This design was run with modified .lib files in place of the original ASAP7 PDK's. Gate delays, capacitances and power were changed (see the excerpt below), so these are not the results of the original ASAP7. The PDK's .lef, .gds and wire RC files are unchanged.

File: config.mk
export PLATFORM = asap7
export DESIGN_NAME = demuxn_collect
export DESIGN_NICKNAME = d
export VERILOG_FILES = /design/src/rtl/demuxn_collect_pkg.sv /design/src/rtl/demuxn_collect_decodern.sv /design/src/rtl/demuxn_collect.sv
export SDC_FILE = /design/constraint.sdc
export NUM_CORES = 1
export LEC_CHECK = 0
export ABC_AREA = 1
export BC_NLDM_LIB_FILES = /design/modified/asap7sc7p5t_AO_RVT_FF_nldm_211120.lib /design/modified/asap7sc7p5t_INVBUF_RVT_FF_nldm_220122.lib /design/modified/asap7sc7p5t_OA_RVT_FF_nldm_211120.lib /design/modified/asap7sc7p5t_SIMPLE_RVT_FF_nldm_211120.lib /design/modified/asap7sc7p5t_SEQ_RVT_FF_nldm_220123.lib
export BUFFER_PORTS_ARGS = -buffer_cell BUFx2_ASAP7_75t_R
export CORE_MARGIN = 2.5
export CORE_UTILIZATION = 35
export CORNER = BC
export DETAILED_ROUTE_END_ITERATION = 7
export GPL_TIMING_DRIVEN = 1
export PLACE_DENSITY = 0.56
export SYNTH_ARGS = -nofsm -noshare
export SYNTH_HDL_FRONTEND = slang
export SYNTH_SLANG_ARGS = --single-unit
File: constraint.sdc
# times in ps, capacitances in fF
create_clock -name clk -period 140 [get_ports clk]
set_clock_uncertainty 15 [all_clocks]
set_input_delay 14 -clock clk [delete_from_list [all_inputs] [get_ports clk]]
set_output_delay 14 -clock clk [all_outputs]
set_load 2 [all_outputs]
File: src/rtl/demuxn_collect_pkg.sv
// Shared definitions for the serial-to-word collector: FSM state encoding
// and the word-width helper used by the top and the slot decoder.
package demuxn_collect_pkg;

    // FILL: collecting bits; HOLD: complete word presented to the consumer.
    typedef enum logic {
        FILL = 1'b0,
        HOLD = 1'b1
    } state_e;

    // Output word width for a given number of selector bits.
    function automatic int unsigned word_w(input int unsigned nb_sel);
        return 32'd1 << nb_sel;
    endfunction

endpackage

File: src/rtl/demuxn_collect_decodern.sv
// Binary-to-one-hot decoder with enable. With en_i low every output is
// low, so a single instance can gate both data and mask writes.
module decodern
    import demuxn_collect_pkg::*;
#(
    parameter int NB_SEL = 3
) (
    input  logic                        en_i,
    input  logic [NB_SEL-1:0]           sel_i,
    output logic [word_w(NB_SEL)-1:0]   onehot_o
);

    // Raise exactly one output bit when enabled, none otherwise.
    always_comb begin
        onehot_o = '0;
        if (en_i) begin
            onehot_o[sel_i] = 1'b1;
        end
    end

endmodule

File: src/rtl/demuxn_collect.sv
// Registered 1-to-N demultiplexer that assembles a 2**NB_SEL-bit word from
// single bits, addressed either by an internal auto-incrementing pointer or
// by an explicit selector. Once every slot has been written the word is
// held and offered to the consumer.
//
// Handshakes: a transfer happens on a rising edge where valid and ready are
// both high. in_ready and out_valid are pure decodes of the registered
// state, so neither depends combinationally on any input. A producer may
// hold in_valid while in_ready is low; the bit is simply not taken. Once
// out_valid rises it stays high until an edge with out_ready=1 (or flush).
module demuxn_collect
    import demuxn_collect_pkg::*;
#(
    parameter int NB_SEL = 3
) (
    input  logic                        clk,
    input  logic                        rst_n,
    input  logic                        in,
    input  logic                        in_valid,
    output logic                        in_ready,
    input  logic                        dir_mode,
    input  logic [NB_SEL-1:0]           sel,
    input  logic                        flush,
    output logic [word_w(NB_SEL)-1:0]   outs,
    output logic                        out_valid,
    input  logic                        out_ready,
    output logic [NB_SEL-1:0]           ptr
);

    localparam int W = word_w(NB_SEL);
    localparam logic [NB_SEL-1:0] PTR_ONE = {{(NB_SEL-1){1'b0}}, 1'b1};

    state_e            state_q, state_d;
    logic [W-1:0]      outs_q, outs_d;
    logic [W-1:0]      mask_q, mask_d;
    logic [NB_SEL-1:0] ptr_q, ptr_d;

    logic              accept;
    logic [NB_SEL-1:0] slot;
    logic [W-1:0]      wr_en;

    // Flush wins over accept, so a bit arriving with flush is dropped.
    assign in_ready  = (state_q == FILL);
    assign out_valid = (state_q == HOLD);
    assign accept    = in_valid && in_ready && !flush;
    assign slot      = dir_mode ? sel : ptr_q;

    decodern #(
        .NB_SEL (NB_SEL)
    ) u_slot_dec (
        .en_i     (accept),
        .sel_i    (slot),
        .onehot_o (wr_en)
    );

    // Next-state: flush, then release in HOLD, then bit accept in FILL.
    always_comb begin
        state_d = state_q;
        outs_d  = outs_q;
        mask_d  = mask_q;
        ptr_d   = ptr_q;
        if (flush) begin
            state_d = FILL;
            outs_d  = '0;
            mask_d  = '0;
            ptr_d   = '0;
        end else if (state_q == HOLD) begin
            if (out_ready) begin
                state_d = FILL;
                outs_d  = '0;
                mask_d  = '0;
                ptr_d   = '0;
            end
        end else begin
            outs_d = (outs_q & ~wr_en) | (wr_en & {W{in}});
            mask_d = mask_q | wr_en;
            if (accept && !dir_mode) begin
                ptr_d = ptr_q + PTR_ONE;
            end
            if (&mask_d) begin
                state_d = HOLD;
            end
        end
    end

    // State, word, written-mask and pointer registers.
    always_ff @(posedge clk or negedge rst_n) begin
        if (!rst_n) begin
            state_q <= FILL;
            outs_q  <= '0;
            mask_q  <= '0;
            ptr_q   <= '0;
        end else begin
            state_q <= state_d;
            outs_q  <= outs_d;
            mask_q  <= mask_d;
            ptr_q   <= ptr_d;
        end
    end

    assign outs = outs_q;
    assign ptr  = ptr_q;

endmodule

File: asap7_excerpts/config.mk
# From asap7/config.mk (excerpt)
# The design's config.mk overrides what is set with ?=.
export DONT_USE_CELLS          = *x1p*_ASAP7* *xp*_ASAP7*
export DONT_USE_CELLS          += SDF* ICG*
export IO_PLACER_H             ?= M4
export IO_PLACER_V             ?= M5
export PLACE_DENSITY ?= 0.60
export MIN_ROUTING_LAYER       ?= M2
export MIN_CLK_ROUTING_LAYER   ?= M4
export MAX_ROUTING_LAYER       ?= M7
File: asap7_excerpts/tech.lef
# From asap7/lef/asap7_tech_1x_201209.lef (excerpt)
LAYER M2
  TYPE ROUTING ;
  DIRECTION HORIZONTAL ;
  WIDTH 0.018 ;
  PITCH 0.045 0.036 ;
END M2
LAYER M3
  TYPE ROUTING ;
  DIRECTION VERTICAL ;
  PITCH 0.036 ;
  WIDTH 0.018 ;
END M3
LAYER M4
  TYPE ROUTING ;
  DIRECTION HORIZONTAL ;
  PITCH 0.048 ;
  WIDTH 0.024 ;
END M4
LAYER M5
  TYPE ROUTING ;
  DIRECTION VERTICAL ;
  PITCH 0.048 ;
  WIDTH 0.024 ;
END M5
LAYER M6
  TYPE ROUTING ;
  DIRECTION HORIZONTAL ;
  PITCH 0.064 ;
  WIDTH 0.032 ;
END M6
LAYER M7
  TYPE ROUTING ;
  DIRECTION VERTICAL ;
  PITCH 0.064 ;
  WIDTH 0.032 ;
  TYPE ROUTING ;
  DIRECTION VERTICAL ;
END M7
# From asap7/lef/asap7sc7p5t_28_R_1x_220121a.lef (excerpt)
SITE asap7sc7p5t
  CLASS CORE ;
  SIZE 0.054 BY 0.270 ;
END asap7sc7p5t
File: asap7_excerpts/setRC.tcl
# From asap7/setRC.tcl (excerpt)
# kohm/um and fF/um, for estimates until the routed wires are extracted.
set_layer_rc -layer M2 -resistance 4.62311E-02 -capacitance 1.84542E-01
set_layer_rc -layer M3 -resistance 3.63251E-02 -capacitance 1.53955E-01
set_layer_rc -layer M4 -resistance 2.03083E-02 -capacitance 1.89434E-01
set_layer_rc -layer M5 -resistance 1.93005E-02 -capacitance 1.71593E-01
set_layer_rc -layer M6 -resistance 1.18619E-02 -capacitance 1.76146E-01
set_layer_rc -layer M7 -resistance 1.25311E-02 -capacitance 1.47030E-01
set_wire_rc -signal -resistance 3.23151E-02 -capacitance 1.73323E-01
set_wire_rc -clock -resistance 5.13971E-02 -capacitance 1.44549E-01
File: asap7_excerpts/modified/cells.lib
/* modified .lib (not the original values) */
/* An excerpt, not the whole library; the values are the modified ones that the flow read. It holds,
   for a selection of cell families, the type with the most instances after synthesis of the first
   run. It also covers part of the worst setup path after synthesis of the first run. Delay tables
   are given for some arcs of that path, cut to the rows and columns near its slews and loads. Of an
   arc's conditions, only those that set its delay on the path are kept. The other tables are
   samples, cut to their first index points. All files have the units and conditions of the first.
   Everything else is left out. */
/* /design/modified/asap7sc7p5t_AO_RVT_FF_nldm_211120.lib (modified) */
library (asap7sc7p5t_AO_RVT_FF_nldm_211120) {
  delay_model : table_lookup;
  capacitive_load_unit (1,ff);
  leakage_power_unit : "1pW";
  time_unit : "1ps";
  voltage_unit : "1V";
  input_threshold_pct_fall : 50;
  input_threshold_pct_rise : 50;
  nom_voltage : 0.77;
  output_threshold_pct_fall : 50;
  output_threshold_pct_rise : 50;
  slew_lower_threshold_pct_fall : 10;
  slew_lower_threshold_pct_rise : 10;
  slew_upper_threshold_pct_fall : 90;
  slew_upper_threshold_pct_rise : 90;
  lu_table_template (delay_template_7x7_x1) {
    variable_1 : input_net_transition;
    variable_2 : total_output_net_capacitance;
  }
  cell (AO21x1_ASAP7_75t_R) {
    area : 0.08748;
    leakage_power () {
      value : 141.886;
    }
    pin (Y) {
      direction : output;
      function : "(A1 * A2) + (B)";
      max_capacitance : 46.08;
      timing () {
        related_pin : "A1";
        timing_sense : positive_unate;
        timing_type : combinational;
        cell_rise (delay_template_7x7_x1) {
          index_1 ("5, 10");
          index_2 ("0.72, 1.44");
          values ( \
            "8.36774, 9.91141", \
            "8.96356, 10.5097" \
          );
        }
      }
    }
    pin (A1) {
      direction : input;
      capacitance : 0.601408;
      rise_capacitance : 0.601408;
      fall_capacitance : 0.593249;
    }
    pin (A2) {
      direction : input;
      capacitance : 0.615148;
      rise_capacitance : 0.615148;
      fall_capacitance : 0.614981;
    }
    pin (B) {
      direction : input;
      capacitance : 0.615429;
      rise_capacitance : 0.608013;
      fall_capacitance : 0.615429;
    }
  }
}
/* /design/modified/asap7sc7p5t_INVBUF_RVT_FF_nldm_220122.lib (modified) */
library (asap7sc7p5t_INVBUF_RVT_FF_nldm_211120) {
  lu_table_template (delay_template_7x7_x1) {
    variable_1 : input_net_transition;
    variable_2 : total_output_net_capacitance;
  }
  power_lut_template (power_template_7x7_x1) {
    variable_1 : input_transition_time;
    variable_2 : total_output_net_capacitance;
  }
  cell (BUFx6f_ASAP7_75t_R) {
    area : 0.1458;
    leakage_power () {
      value : 461.846;
    }
    pin (Y) {
      direction : output;
      function : "A";
      max_capacitance : 184.32;
      timing () {
        related_pin : "A";
        timing_sense : positive_unate;
        timing_type : combinational;
        cell_rise (delay_template_7x7_x1) {
          index_1 ("5, 10");
          index_2 ("2.88, 5.76, 11.52");
          values ( \
            "9.16727, 10.5602, 12.969", \
            "10.4593, 11.8451, 14.233" \
          );
        }
      }
    }
    pin (A) {
      direction : input;
      capacitance : 1.41315;
      rise_capacitance : 1.41315;
      fall_capacitance : 1.4094;
    }
  }
  cell (INVx1_ASAP7_75t_R) {
    area : 0.04374;
    leakage_power () {
      value : 75.9957;
    }
    pin (Y) {
      direction : output;
      function : "!A";
      max_capacitance : 46.08;
      timing () {
        related_pin : "A";
        timing_sense : negative_unate;
        timing_type : combinational;
        cell_fall (delay_template_7x7_x1) {
          index_1 ("5, 10");
          index_2 ("0.72, 1.44");
          values ( \
            "3.09775, 4.21", \
            "3.90088, 5.23823" \
          );
        }
      }
      internal_power () {
        related_pin : "A";
        rise_power (power_template_7x7_x1) {
          index_1 ("5, 10, 20");
          index_2 ("0.72, 1.44, 2.88");
          values ( \
            "0.181092, 0.186508, 0.190952", \
            "0.174361, 0.17762, 0.180919", \
            "0.176712, 0.177986, 0.179048" \
          );
        }
      }
    }
    pin (A) {
      direction : input;
      capacitance : 0.540136;
      rise_capacitance : 0.540106;
      fall_capacitance : 0.540136;
    }
  }
}
/* /design/modified/asap7sc7p5t_OA_RVT_FF_nldm_211120.lib (modified) */
library (asap7sc7p5t_OA_RVT_FF_nldm_211120) {
  lu_table_template (delay_template_7x7_x1) {
    variable_1 : input_net_transition;
    variable_2 : total_output_net_capacitance;
  }
  cell (OA21x2_ASAP7_75t_R) {
    area : 0.10206;
    leakage_power () {
      value : 208.372;
    }
    pin (Y) {
      direction : output;
      function : "(A1 * B) + (A2 * B)";
      max_capacitance : 92.16;
      timing () {
        related_pin : "B";
        timing_sense : positive_unate;
        timing_type : combinational;
        when : "(A1 * !A2)";
        cell_rise (delay_template_7x7_x1) {
          index_1 ("10, 20, 40");
          index_2 ("1.44, 2.88");
          values ( \
            "13.1968, 15.1598", \
            "14.5773, 16.5375", \
            "16.719, 18.7303" \
          );
        }
      }
    }
    pin (A1) {
      direction : input;
      capacitance : 0.624541;
      rise_capacitance : 0.616221;
      fall_capacitance : 0.624541;
    }
    pin (A2) {
      direction : input;
      capacitance : 0.654975;
      rise_capacitance : 0.654975;
      fall_capacitance : 0.654905;
    }
    pin (B) {
      direction : input;
      capacitance : 0.642684;
      rise_capacitance : 0.642684;
      fall_capacitance : 0.635545;
    }
  }
}
/* /design/modified/asap7sc7p5t_SIMPLE_RVT_FF_nldm_211120.lib (modified) */
library (asap7sc7p5t_SIMPLE_RVT_FF_nldm_250407) {
  lu_table_template (delay_template_7x7) {
    variable_1 : input_net_transition;
    variable_2 : total_output_net_capacitance;
  }
  power_lut_template (power_template_7x7) {
    variable_1 : input_transition_time;
    variable_2 : total_output_net_capacitance;
  }
  cell (AND3x1_ASAP7_75t_R) {
    area : 0.08748;
    cell_leakage_power : 136.058;
    leakage_power () {
      value : 136.058;
    }
    pin (Y) {
      direction : output;
      function : "(A * B * C)";
      max_capacitance : 46.08;
      timing () {
        related_pin : "A";
        timing_sense : positive_unate;
        timing_type : combinational;
        cell_rise (delay_template_7x7) {
          index_1 ("10, 20, 40");
          index_2 ("2.88, 5.76, 11.52");
          values ( \
            "16.0692, 21.3534, 31.4262", \
            "17.7597, 23.041, 33.1237", \
            "20.1055, 25.4937, 35.6184" \
          );
        }
      }
    }
    pin (A) {
      direction : input;
      capacitance : 0.58799;
      rise_capacitance : 0.58718;
      fall_capacitance : 0.58799;
    }
    pin (B) {
      direction : input;
      capacitance : 0.551202;
      rise_capacitance : 0.551202;
      fall_capacitance : 0.541148;
    }
    pin (C) {
      direction : input;
      capacitance : 0.580875;
      rise_capacitance : 0.580875;
      fall_capacitance : 0.57013;
    }
  }
  cell (NAND2x1_ASAP7_75t_R) {
    area : 0.08748;
    cell_leakage_power : 118.297;
    leakage_power () {
      value : 118.297;
    }
    pin (Y) {
      direction : output;
      function : "(!A) + (!B)";
      max_capacitance : 46.08;
      timing () {
        related_pin : "A";
        timing_sense : negative_unate;
        timing_type : combinational;
        cell_rise (delay_template_7x7) {
          index_1 ("10, 20");
          index_2 ("0.72, 1.44, 2.88");
          values ( \
            "6.95155, 8.44207, 11.3418", \
            "9.09778, 10.8713, 13.8854" \
          );
        }
      }
      internal_power () {
        related_pin : "B";
        rise_power (power_template_7x7) {
          index_1 ("5, 10, 20");
          index_2 ("0.72, 1.44");
          values ( \
            "0.367769, 0.40209", \
            "0.335427, 0.365204", \
            "0.323993, 0.341807" \
          );
        }
      }
    }
    pin (A) {
      direction : input;
      capacitance : 0.917133;
      rise_capacitance : 0.917133;
      fall_capacitance : 0.888513;
    }
    pin (B) {
      direction : input;
      capacitance : 0.918467;
      rise_capacitance : 0.917099;
      fall_capacitance : 0.918467;
    }
  }
  cell (NOR2x1_ASAP7_75t_R) {
    area : 0.08748;
    cell_leakage_power : 97.2505;
    leakage_power () {
      value : 97.2505;
    }
    pin (Y) {
      direction : output;
      function : "(!A * !B)";
      max_capacitance : 46.08;
      timing () {
        related_pin : "A";
        timing_sense : negative_unate;
        timing_type : combinational;
        cell_rise (delay_template_7x7) {
          index_1 ("5, 10, 20");
          index_2 ("0.72, 1.44");
          values ( \
            "5.4229, 6.93272", \
            "6.39697, 7.95498", \
            "7.65188, 9.50947" \
          );
        }
      }
    }
    pin (A) {
      direction : input;
      capacitance : 1.12212;
      rise_capacitance : 1.08433;
      fall_capacitance : 1.12212;
    }
    pin (B) {
      direction : input;
      capacitance : 1.13732;
      rise_capacitance : 1.13732;
      fall_capacitance : 1.1353;
    }
  }
  cell (TIEHIx1_ASAP7_75t_R) {
    area : 0.04374;
    cell_leakage_power : 1.60861;
    leakage_power () {
      value : 1.60861;
    }
    pin (H) {
      direction : output;
      function : "1";
    }
  }
}
/* /design/modified/asap7sc7p5t_SEQ_RVT_FF_nldm_220123.lib (modified) */
library (asap7sc7p5t_SEQ_RVT_FF_nldm_220123) {
  lu_table_template (delay_template_7x7) {
    variable_1 : input_net_transition;
    variable_2 : total_output_net_capacitance;
  }
  power_lut_template (passive_power_template_7x1) {
    variable_1 : input_transition_time;
  }
  cell (DFFASRHQNx1_ASAP7_75t_R) {
    area : 0.37908;
    leakage_power () {
      value : 421.383;
    }
    pin (QN) {
      direction : output;
      function : "IQN";
      max_capacitance : 46.08;
      timing () {
        related_pin : "CLK";
        timing_sense : non_unate;
        timing_type : rising_edge;
        cell_fall (delay_template_7x7) {
          index_1 ("5, 10");
          index_2 ("2.88, 5.76");
          values ( \
            "35.0675, 42.2924", \
            "36.2209, 43.4437" \
          );
        }
      }
    }
    pin (CLK) {
      direction : input;
      capacitance : 0.442774;
      rise_capacitance : 0.442774;
      fall_capacitance : 0.442603;
      internal_power () {
        when : "(!D * !RESETN * !SETN * !QN)";
        rise_power (passive_power_template_7x1) {
          index_1 ("5, 10, 20");
          values ( \
            "0.511785, 0.50438, 0.497207" \
          );
        }
      }
    }
    pin (D) {
      direction : input;
      capacitance : 0.548618;
      rise_capacitance : 0.548618;
      fall_capacitance : 0.54605;
    }
    pin (RESETN) {
      direction : input;
      capacitance : 0.70656;
      rise_capacitance : 0.70656;
      fall_capacitance : 0.704267;
    }
    pin (SETN) {
      direction : input;
      capacitance : 1.02472;
      rise_capacitance : 1.02266;
      fall_capacitance : 1.02472;
    }
    ff (IQN,IQNN) {
      clear : "!SETN";
      clocked_on : "CLK";
      next_state : "!D";
      preset : "!RESETN";
    }
  }
}
Results with the modified .lib:
# [Use of the excerpt's cells after synthesis of the first run]
[synth_cell_usage] lib_cell="INVx1" n=34 area_um2=1.487
[synth_cell_usage] lib_cell="NAND2x1" n=23 area_um2=2.012
[synth_cell_usage] lib_cell="DFFASRHQNx1" n=20 area_um2=7.582
[synth_cell_usage] lib_cell="AO21x1" n=15 area_um2=1.312
[synth_cell_usage] lib_cell="NOR2x1" n=10 area_um2=0.875
[synth_cell_usage] lib_cell="OA21x2" n=5 area_um2=0.510
[synth_cell_usage] lib_cell="AND3x1" n=2 area_um2=0.175
[synth_cell_usage] lib_cell="BUFx6f" n=1 area_um2=0.146
[synth_cell_usage] lib_cell="TIEHIx1" n=1 area_um2=0.044
[synth_cell_usage] lib_cell="other types (13)" n=34 area_um2=4.534
[synth_cell_usage] lib_cell="total" n=145 area_um2=18.677

# [Slew, load and delay along the worst setup path after synthesis of the first run]
# Ideal clock, no wire load.
[synth_launch] path_kind="register to register" launch_clock_arrival_ps=0.0
[synth_arcs] lib_cell="DFFASRHQNx1" arc="CLK to QN" edges="rise to fall" input_transition_ps=0.0 load_cap_fF=4.57 arc_delay_ps=38.1 out_arrival_ps=38.1
[synth_arcs] lib_cell="INVx1" arc="A to Y" edges="fall to rise" input_transition_ps=26.1 load_cap_fF=2.59 arc_delay_ps=11.0 out_arrival_ps=49.2
[synth_arcs] lib_cell="AND3x1" arc="A to Y" edges="rise to rise" input_transition_ps=14.1 load_cap_fF=3.48 arc_delay_ps=17.9 out_arrival_ps=67.0
[synth_arcs] lib_cell="INVx2" arc="A to Y" edges="rise to fall" input_transition_ps=16.4 load_cap_fF=5.69 arc_delay_ps=8.6 out_arrival_ps=75.6
[synth_arcs] lib_cell="NAND2x1" arc="A to Y" edges="fall to rise" input_transition_ps=11.3 load_cap_fF=1.15 arc_delay_ps=8.1 out_arrival_ps=83.7
[synth_arcs] lib_cell="INVx1" arc="A to Y" edges="rise to fall" input_transition_ps=9.6 load_cap_fF=0.92 arc_delay_ps=4.2 out_arrival_ps=87.9
[synth_arcs] lib_cell="NAND2x1" arc="B to Y" edges="fall to rise" input_transition_ps=4.8 load_cap_fF=1.18 arc_delay_ps=5.6 out_arrival_ps=93.5
[synth_arcs] lib_cell="OA21x2" arc="B to Y" edges="rise to rise" input_transition_ps=10.8 load_cap_fF=0.55 arc_delay_ps=12.1 out_arrival_ps=105.6
[synth_path_end] arrival_ps=105.6 t_required_ps=114.1 slack_ps=8.6

Results with the modified .lib:
==> flow_summary.json, run 1 <==
{
  "cpPeakStageDelay_ps": 40,
  "r2r-end": "ptr[0]",
  "remaining_drc_errors": 0,
  "ys_warn_count": 1,
  "drt-initial-drc-count": 21,
  "hold_depth": 5,
  "ff2ff_path_depth": 8,
  "arrival_ps": 139,
  "ys_seq_area_share_pct": 40.6,
  "slew-limit-headroom_pct": 84.8,
  "grt_use_total_pct": 3.01,
  "worstMarginPinSlew_ps": 48.6,
  "min_period_over_period_pct": 95.2,
  "clk_path_buf_depth": 2,
  "synth_seq_cells": 20,
  "insertion_delay_ps": 28,
  "post-cts-setup-buffer-count": 0,
  "ant_nets": 0,
  "dr.pass1.iters": 3,
  "crit_path_end_kind": "register",
  "crit_path_top_delay_cell": "DFFASRHQNx1",
  "netlist_area_um2": 18.7,
  "start_util_pct": 36.8,
  "hold_buffers": 10,
  "path_cells": "INVx1 > AND3x1 > BUFx2 > INVx2 > NAND2x1 > INVx1 > NAND2x1 > OA21x2",
  "mostFrequentLayoutCell": "BUFx2",
  "period_needed_ps": 133,
  "htree_levels": 1,
  "io_buffers": 22,
  "syn_inst": 145,
  "power.density_mw_per_mm2": 24000,
  "final_area_um2": 23.6,
  "peakVddDrop_mv": 4.28,
  "path_clk_slew_ps": 21,
  "final-hold-violation-count": 0,
  "core_um2": 50.8,
  "required_ps": 145,
  "totalPowerFinal_w": 0.000567,
  "cts_made_buffers": 3,
  "ys.flop_type": "DFFASRHQNx1",
  "syn_avg_cell_area_um2": 0.129,
  "cts_tree": "built",
  "clock-root-buffer": "BUFx2",
  "grt_setup_unrepaired": "false",
  "syn_to_final_growth_pct": 26.5,
  "rrSetupSlack_ps": 7,
  "status": "finished clean",
  "maxCapViolCount": 0,
  "start_kind": "register",
  "drive_above_1_share_pct": 31.2,
  "place_area_um2": 22.5,
  "gp_congestion": 0.509,
  "wl_um": 352,
  "layout_common_cells": "35 x BUFx2, 34 x INVx1, 23 x NAND2x1",
  "hold_end": "outs[3]",
  "synthArstFlopShare_pct": 100,
  "die_h_um": 12.3,
  "reg2reg_from": "out_valid",
  "avgViaCountPerCell": 5.02,
  "grt.overflow.total": 0,
  "grt_pass1_vias": 1267,
  "path_buf_inv": 4,
  "wl_per_cell_um": 1.40,
  "num-fill-cells": 300,
  "tns_ps": 0,
  "cpLargestDelayFamily": "flip-flops",
  "via_count": 1260,
  "io_pins": 23,
  "fin_util_pct": 46.5,
  "max_freq_mhz": 7510,
  "leakagePower_nw": 21.4,
  "yosysUniqueCellTypes": 22,
  "setup_violations": 0,
  "crit_type": "reg -> reg",
  "nNetsFinal": 210,
  "num_rows": 26,
  "min_from": "in",
  "fp.dieArea_um2": 151,
  "worst_hold_slack_ps": 0.900,
  "cts.sinks": 20,
  "path_max_fanout": 5,
  "grt_pass1_wl_um": 592,
  "cts_resized": 0,
  "grt_start_max_net_pins": 21,
  "min_path_type": "in -> reg",
  "drv_slew": 0,
  "antennaDiodeCount": 0,
  "dp_hpwl_um": 293,
  "die_width_um": 12.3
}
cell usage after synthesis, types with 2 or more instances:
master       number  area share, %
DFFASRHQNx1      20             41
INVx1            34            8.0
NOR2x1           10            4.7
OA21x2            5            2.7
NAND2x1          23             11
NAND2x2           6            4.7
NOR2x2            2            1.6
AND3x1            2           0.94
AO22x2            8            6.2
AOI21x1           6            3.7
NAND3x1           3            2.6
AOI22x1           2            1.6
AO21x1           15            7.0
per-stage QoR:
step	instances	setup slack (ps)
final	251	6.78
after global routing	251	2.41
after CTS	251	6.50
after detailed placement	237	9.20
after global placement	237	11.0
after floorplan	164	8.56
final cells by class:
type | count | area, um^2 | share of cell area [%]
tie cells | 20 | 0.875 | 3.70
clock buffers | 4 | 0.394 | 1.67
multi-input cells | 85 | 9.08 | 38.5
inverters | 36 | 1.66 | 7.04
repair buffers | 34 | 2.51 | 10.6
flip-flops and latches | 20 | 7.58 | 32.1
well taps | 52 | 1.52 | 6.42
cells by family after synthesis:
group,synth area share [%]
AND/OR/NAND/NOR,26.0
buffers and inverters,10.5
AO/OA/AOI/OAI,22.6
flip-flops,40.6
other,0.234
routing by layer:
| layer | global-route usage [%] | vias to the layer above | wire length [um] | part of all wire, % |
|---|---|---|---|---|
| M6 | 0 | 0 | 0 | 0 |
| M7 | 0 | - | 0 | 0 |
| M3 | 5.68 | 44 | 165 | 47 |
| M2 | 6.48 | 671 | 143 | 41 |
| M1 | - | 536 | - | - |
| M4 | 1.61 | 9 | 35 | 9.9 |
| M5 | 0.865 | 0 | 8 | 2.3 |
state kept, by name, summed over array words and instances (netlist names):
name       flops
out_valid      1
ptr            3
outs           8
mask_q         8
worst max-delay path by stage:
| stage | endpoint | depth (start not counted) | startpoint | slack [ps] |
|---|---|---|---|---|
| 2_1_floorplan | ptr[0] | 7 | out_valid | 9 |
| 3_3_place_gp | out_valid | 6 | out_valid | 11 |
| 3_5_place_dp | outs[0] | 5 | out_valid | 9 |
| 4_1_cts | ptr[0] | 8 | out_valid | 7 |
| 5_1_grt | ptr[0] | 8 | out_valid | 2 |
| 6_report | ptr[0] | 8 | out_valid | 7 |
where the power goes:
| group | total, W | internal (W) | leakage (nW) | switching (W) |
|---|---|---|---|---|
| logic | 0.000196 | 0.0000865 | 16.4 | 0.000109 |
| registers | 0.000250 | 0.000238 | 4.48 | 0.0000115 |
| clock network | 0.000121 | 0.0000569 | 0.500 | 0.0000639 |
tightest hold or removal path, stage by stage:
cell and delay (ps):
BUFx2 9, BUFx2 11, NAND2x1 5, INVx1 5, AO22x2 10
(Power assumes the default switching activity.)
==> run 2: changes to the inputs <==
--- a/config.mk
+++ b/config.mk
@@ -8,9 +8,10 @@
 export ABC_AREA = 1
 export BC_NLDM_LIB_FILES = /design/modified/asap7sc7p5t_AO_RVT_FF_nldm_211120.lib /design/modified/asap7sc7p5t_INVBUF_RVT_FF_nldm_220122.lib /design/modified/asap7sc7p5t_OA_RVT_FF_nldm_211120.lib /design/modified/asap7sc7p5t_SIMPLE_RVT_FF_nldm_211120.lib /design/modified/asap7sc7p5t_SEQ_RVT_FF_nldm_220123.lib
 export BUFFER_PORTS_ARGS = -buffer_cell BUFx2_ASAP7_75t_R
-export CORE_MARGIN = 2.5
+export CORE_MARGIN = 1.5
 export CORE_UTILIZATION = 35
 export CORNER = BC
+export CTS_CLUSTER_DIAMETER = 50
 export DETAILED_ROUTE_END_ITERATION = 7
 export GPL_TIMING_DRIVEN = 1
 export PLACE_DENSITY = 0.56
Results with the modified .lib:
==> flow_summary.json, run 2 (same netlist as run 1, synthesis figures left out) <==
{
  "setup_slack_ps": 7.26,
  "wl_per_cell_um": 1.34,
  "start_kind": "register",
  "maxCapViolCount": 0,
  "antennaDiodeCount": 0,
  "setup_violations": 0,
  "crit_path_end_kind": "register",
  "drv_slew": 0,
  "fin_cells": 251,
  "mostFrequentLayoutCell": "BUFx2",
  "insertion_delay_ps": 28,
  "arrival_ps": 137,
  "final-hold-violation-count": 0,
  "period_needed_ps": 133,
  "core_um2": 51.2,
  "place_ws_ps": 8.84,
  "htree_levels": 1,
  "worstMarginPinSlew_ps": 56.3,
  "grt_use_total_pct": 4.04,
  "route.m3.wl_um": 157,
  "num_rows": 26,
  "wl_m2_um": 144,
  "leakagePower_nw": 21.4,
  "io_buffers": 22,
  "die_h_um": 10.3,
  "remaining_drc_errors": 0,
  "grt_pass1_wl_um": 568,
  "syn_to_final_growth_pct": 26.5,
  "cpLargestDelayFamily": "flip-flops",
  "cts_tree": "built",
  "cpPeakStageDelay_ps": 39,
  "dp_hpwl_um": 270,
  "status": "finished clean",
  "grt_pass1_vias": 1269,
  "clk_path_buf_depth": 2,
  "cts_made_buffers": 3,
  "path_clk_slew_ps": 20,
  "start_util_pct": 36.5,
  "drive_above_1_share_pct": 31.2,
  "gp_congestion": 0.489,
  "via_count": 1302,
  "power.density_mw_per_mm2": 24000,
  "drt-initial-drc-count": 12,
  "dp_cells": 237,
  "clock-root-buffer": "BUFx2",
  "tns_ps": 0,
  "min_period_over_period_pct": 94.8,
  "peakVddDrop_mv": 4.31,
  "fp.dieArea_um2": 106,
  "wl_um": 336,
  "min_path_type": "in -> reg",
  "path_max_fanout": 5,
  "crit_type": "reg -> reg",
  "cts.sinks": 20,
  "io_pins": 23,
  "avgViaCountPerCell": 5.19,
  "die_width_um": 10.3,
  "slew-limit-headroom_pct": 82.4,
  "dr.pass1.iters": 2,
  "grt.overflow.total": 0,
  "layout_common_cells": "35 x BUFx2, 34 x INVx1, 23 x NAND2x1",
  "path_cells": "INVx1 > AND3x1 > BUFx2 > INVx2 > NAND2x1 > INVx1 > NAND2x1 > OA21x2",
  "path_buf_inv": 4,
  "crit_path_top_delay_cell": "DFFASRHQNx1",
  "max_freq_mhz": 7530,
  "fin_util_pct": 46.2,
  "grt_start_max_net_pins": 21,
  "nNetsFinal": 210,
  "ant_nets": 0,
  "grt_setup_unrepaired": "false",
  "required_ps": 145,
  "wl_m4_um": 26,
  "post-cts-setup-buffer-count": 0
}
run 2: cell counts in the layout (fill, tap and decap cells not counted):
Identical to the previous run, type by type.
run 2: final cells by class:
type / count / area, um^2
inverter: 36 / 1.66
tie: 20 / 0.875
sequential: 20 / 7.58
timing repair buffer: 34 / 2.51
clock buffer: 4 / 0.394
tap: 52 / 1.52
fill: 294 / 27.6
multi-input combinational: 85 / 9.08
run 2: through the flow:
stage                     cell area, um^2  hold slack (ps)  power, W
final                                23.6             1.11  0.000566
after global routing                 23.6             1.07  0.000587
after CTS                            23.6            0.262  0.000574
after detailed placement             22.5             8.14  0.000449
after global placement               22.5             7.90  0.000448
after floorplan                      19.5            -13.7  0.000412
run 2: what timing repair did:
action,4_1_cts,5_1_grt
hold buffers,10,0
hold endpoints to repair,32,0
setup endpoints to repair,0,0
gates resized for setup,0,0
run 2: final timing paths:
| kind | slack, ps | from | endpoint | cells after the start |
|---|---|---|---|---|
| worst min-delay path | 1 | in | outs[3] | 5 |
| worst max-delay path | 7 | out_valid | ptr[0] | 8 |
| worst max register to register | 7 | out_valid | ptr[0] | 8 |
| worst min register to register | 16 | outs[3] | outs[3] | 2 |
| max in group asynchronous | 89 | rst_n | outs[5] | 4 |
| min in group asynchronous | 4 | rst_n | outs[0] | 4 |
run 2: layer usage:
| layer | part of all wire, % | global-route usage [%] | vias to the layer above |
|---|---|---|---|
| M7 | 0 | 0 | - |
| M3 | 47 | 7.80 | 38 |
| M1 | - | - | 536 |
| M4 | 7.7 | 1.90 | 10 |
| M2 | 43 | 8.60 | 718 |
| M5 | 2.4 | 1.38 | 0 |
| M6 | 0 | 0 | 0 |
run 2: tightest hold or removal path: cells and delay by family:
family | cells | cell delay, ps
buffers and inverters | 3 | 24
AND/OR/NAND/NOR | 1 | 6
AO/OA/AOI/OAI | 1 | 10
run 2: power breakdown:
group	total (W)	leakage (nW)	switching [W]	internal (W)
Combinational	0.000195	16.4	0.000109	0.0000865
Clock	0.000121	0.500	0.0000639	0.0000569
Sequential	0.000250	4.48	0.0000119	0.000238
==> run 3: changes to the inputs <==
--- a/config.mk
+++ b/config.mk
@@ -14,7 +14,7 @@
 export CTS_CLUSTER_DIAMETER = 50
 export DETAILED_ROUTE_END_ITERATION = 7
 export GPL_TIMING_DRIVEN = 1
-export PLACE_DENSITY = 0.56
+export PLACE_DENSITY_LB_ADDON = 0.08
 export SYNTH_ARGS = -nofsm -noshare
 export SYNTH_HDL_FRONTEND = slang
 export SYNTH_SLANG_ARGS = --single-unit
Results with the modified .lib:
==> flow_summary.json, run 3 (same netlist as run 1, synthesis figures left out) <==
{
  "clk_path_buf_depth": 2,
  "ff2ff_path_depth": 8,
  "arrival_ps": 138,
  "cts_made_buffers": 3,
  "die_width_um": 10.3,
  "path_max_fanout": 5,
  "drt-initial-drc-count": 12,
  "max_freq_mhz": 7410,
  "fp.dieArea_um2": 106,
  "grt_start_max_net_pins": 21,
  "crit_path_top_delay_cell": "DFFASRHQNx1",
  "path_cells": "INVx1 > AND3x1 > BUFx2 > INVx2 > NAND2x1 > INVx1 > NAND2x1 > OA21x2",
  "dp_hpwl_um": 274,
  "wl_um": 337,
  "worst_hold_slack_ps": 0.769,
  "period_needed_ps": 135,
  "dr.pass1.iters": 2,
  "min_from": "in",
  "nNetsFinal": 210,
  "worstMarginPinSlew_ps": 49.5,
  "path_clk_slew_ps": 21,
  "place_ws_ps": 9.85,
  "antennaDiodeCount": 0,
  "syn_to_final_growth_pct": 26.5,
  "status": "finished clean",
  "cts.sinks": 20,
  "tns_ps": 0,
  "gp_congestion": 0.493,
  "setup_slack_ps": 5.03,
  "maxCapViolCount": 0,
  "via_count": 1303,
  "hold_end": "outs[1]",
  "min_path_type": "in -> reg",
  "core_um2": 51.2,
  "crit_path_end_kind": "register",
  "hold_depth": 5,
  "reg2reg_from": "out_valid",
  "busiest_layer": "M2",
  "cpPeakStageDelay_ps": 40,
  "rrSetupSlack_ps": 5,
  "grt_setup_unrepaired": "false",
  "io_buffers": 22,
  "clock-root-buffer": "BUFx2",
  "min_period_over_period_pct": 96.4,
  "required_ps": 143,
  "leakagePower_nw": 21.4,
  "remaining_drc_errors": 0,
  "cp.depth": 8,
  "cpLargestDelayFamily": "flip-flops",
  "cts_tree": "built",
  "die_h_um": 10.3,
  "grt_use_total_pct": 4.01,
  "avgViaCountPerCell": 5.19,
  "start_kind": "register",
  "power.density_mw_per_mm2": 24100,
  "wl_m4_um": 23,
  "m4_usage_pct": 1.79,
  "grt_pass1_wl_um": 562,
  "layout_common_cells": "35 x BUFx2, 34 x INVx1, 23 x NAND2x1",
  "insertion_delay_ps": 28,
  "grt.m2_usage_pct": 8.44,
  "wl_per_cell_um": 1.34,
  "crit_type": "reg -> reg",
  "final-hold-violation-count": 0,
  "mostFrequentLayoutCell": "BUFx2",
  "drive_above_1_share_pct": 31.2,
  "path_buf_inv": 4,
  "wl_m2_um": 137,
  "grt_pass1_vias": 1246,
  "r2r-end": "ptr[0]",
  "cts_resized": 0,
  "route.m3.wl_um": 166,
  "ant_nets": 0,
  "setup_violations": 0,
  "grtUsagem3_pct": 7.94,
  "peakVddDrop_mv": 4.11,
  "slew-limit-headroom_pct": 84.5,
  "grt.overflow.total": 0,
  "io_pins": 23,
  "num_rows": 26,
  "start_util_pct": 36.5,
  "drv_slew": 0,
  "htree_levels": 1
}
-- run 3: cell counts in the layout (fill, tap and decap cells not counted) --
No cell type changed its count.
-- run 3: what timing repair did --
item                      in CTS  in global routing
hold endpoints to repair      31                  0
setup buffers                  0                  0
hold buffers                  10                  0
-- run 3: worst reg2reg max path: stages (launching register included) --
cell and delay, ps:
DFFASRHQNx1 40, INVx1 8, AND3x1 14, BUFx2 11
INVx2 7, NAND2x1 9, INVx1 4, NAND2x1 6
OA21x2 12
-- run 3: layout make-up --
class / instances / area (um^2)
inverter: 36 / 1.66
tie: 20 / 0.875
tap: 52 / 1.52
sequential: 20 / 7.58
multi-input combinational: 85 / 9.08
fill: 286 / 27.6
timing repair buffer: 34 / 2.51
clock buffer: 4 / 0.394
-- run 3: stage by stage --
| stage | total power (W) | instance area [um^2] | utilization [%] | std cells |
|---|---|---|---|---|
| after global routing | 0.000587 | 23.6 | 46.2 | 251 |
| final | 0.000568 | 23.6 | 46.2 | 251 |
| after floorplan | 0.000412 | 19.5 | - | 164 |
| after CTS | 0.000573 | 23.6 | 46.2 | 251 |
| after global placement | 0.000448 | 22.5 | 44.0 | 237 |
| after detailed placement | 0.000449 | 22.5 | 44.0 | 237 |
-- run 3: power breakdown --
| group | switching, W | internal [W] |
|---|---|---|
| Sequential | 0.0000115 | 0.000238 |
| Clock | 0.0000650 | 0.0000570 |
| Combinational | 0.000110 | 0.0000866 |
| Total | 0.000186 | 0.000382 |
-- run 3: worst max-delay path by stage --
stage	startpoint	slack (ps)	end
6_report	out_valid	5	ptr[0]
5_1_grt	out_valid	1	ptr[0]
4_1_cts	out_valid	5	ptr[0]
3_5_place_dp	out_valid	10	outs[0]
3_3_place_gp	out_valid	11	outs[0]
2_1_floorplan	out_valid	9	ptr[0]
-- run 3: metal layers --
| layer | up-vias | share of wire (%) |
|---|---|---|
| M1 | 536 | - |
| M2 | 713 | 41 |
| M3 | 42 | 49 |
| M4 | 12 | 6.8 |
| M5 | 0 | 2.7 |
| M6 | 0 | 0 |
| M7 | - | 0 |
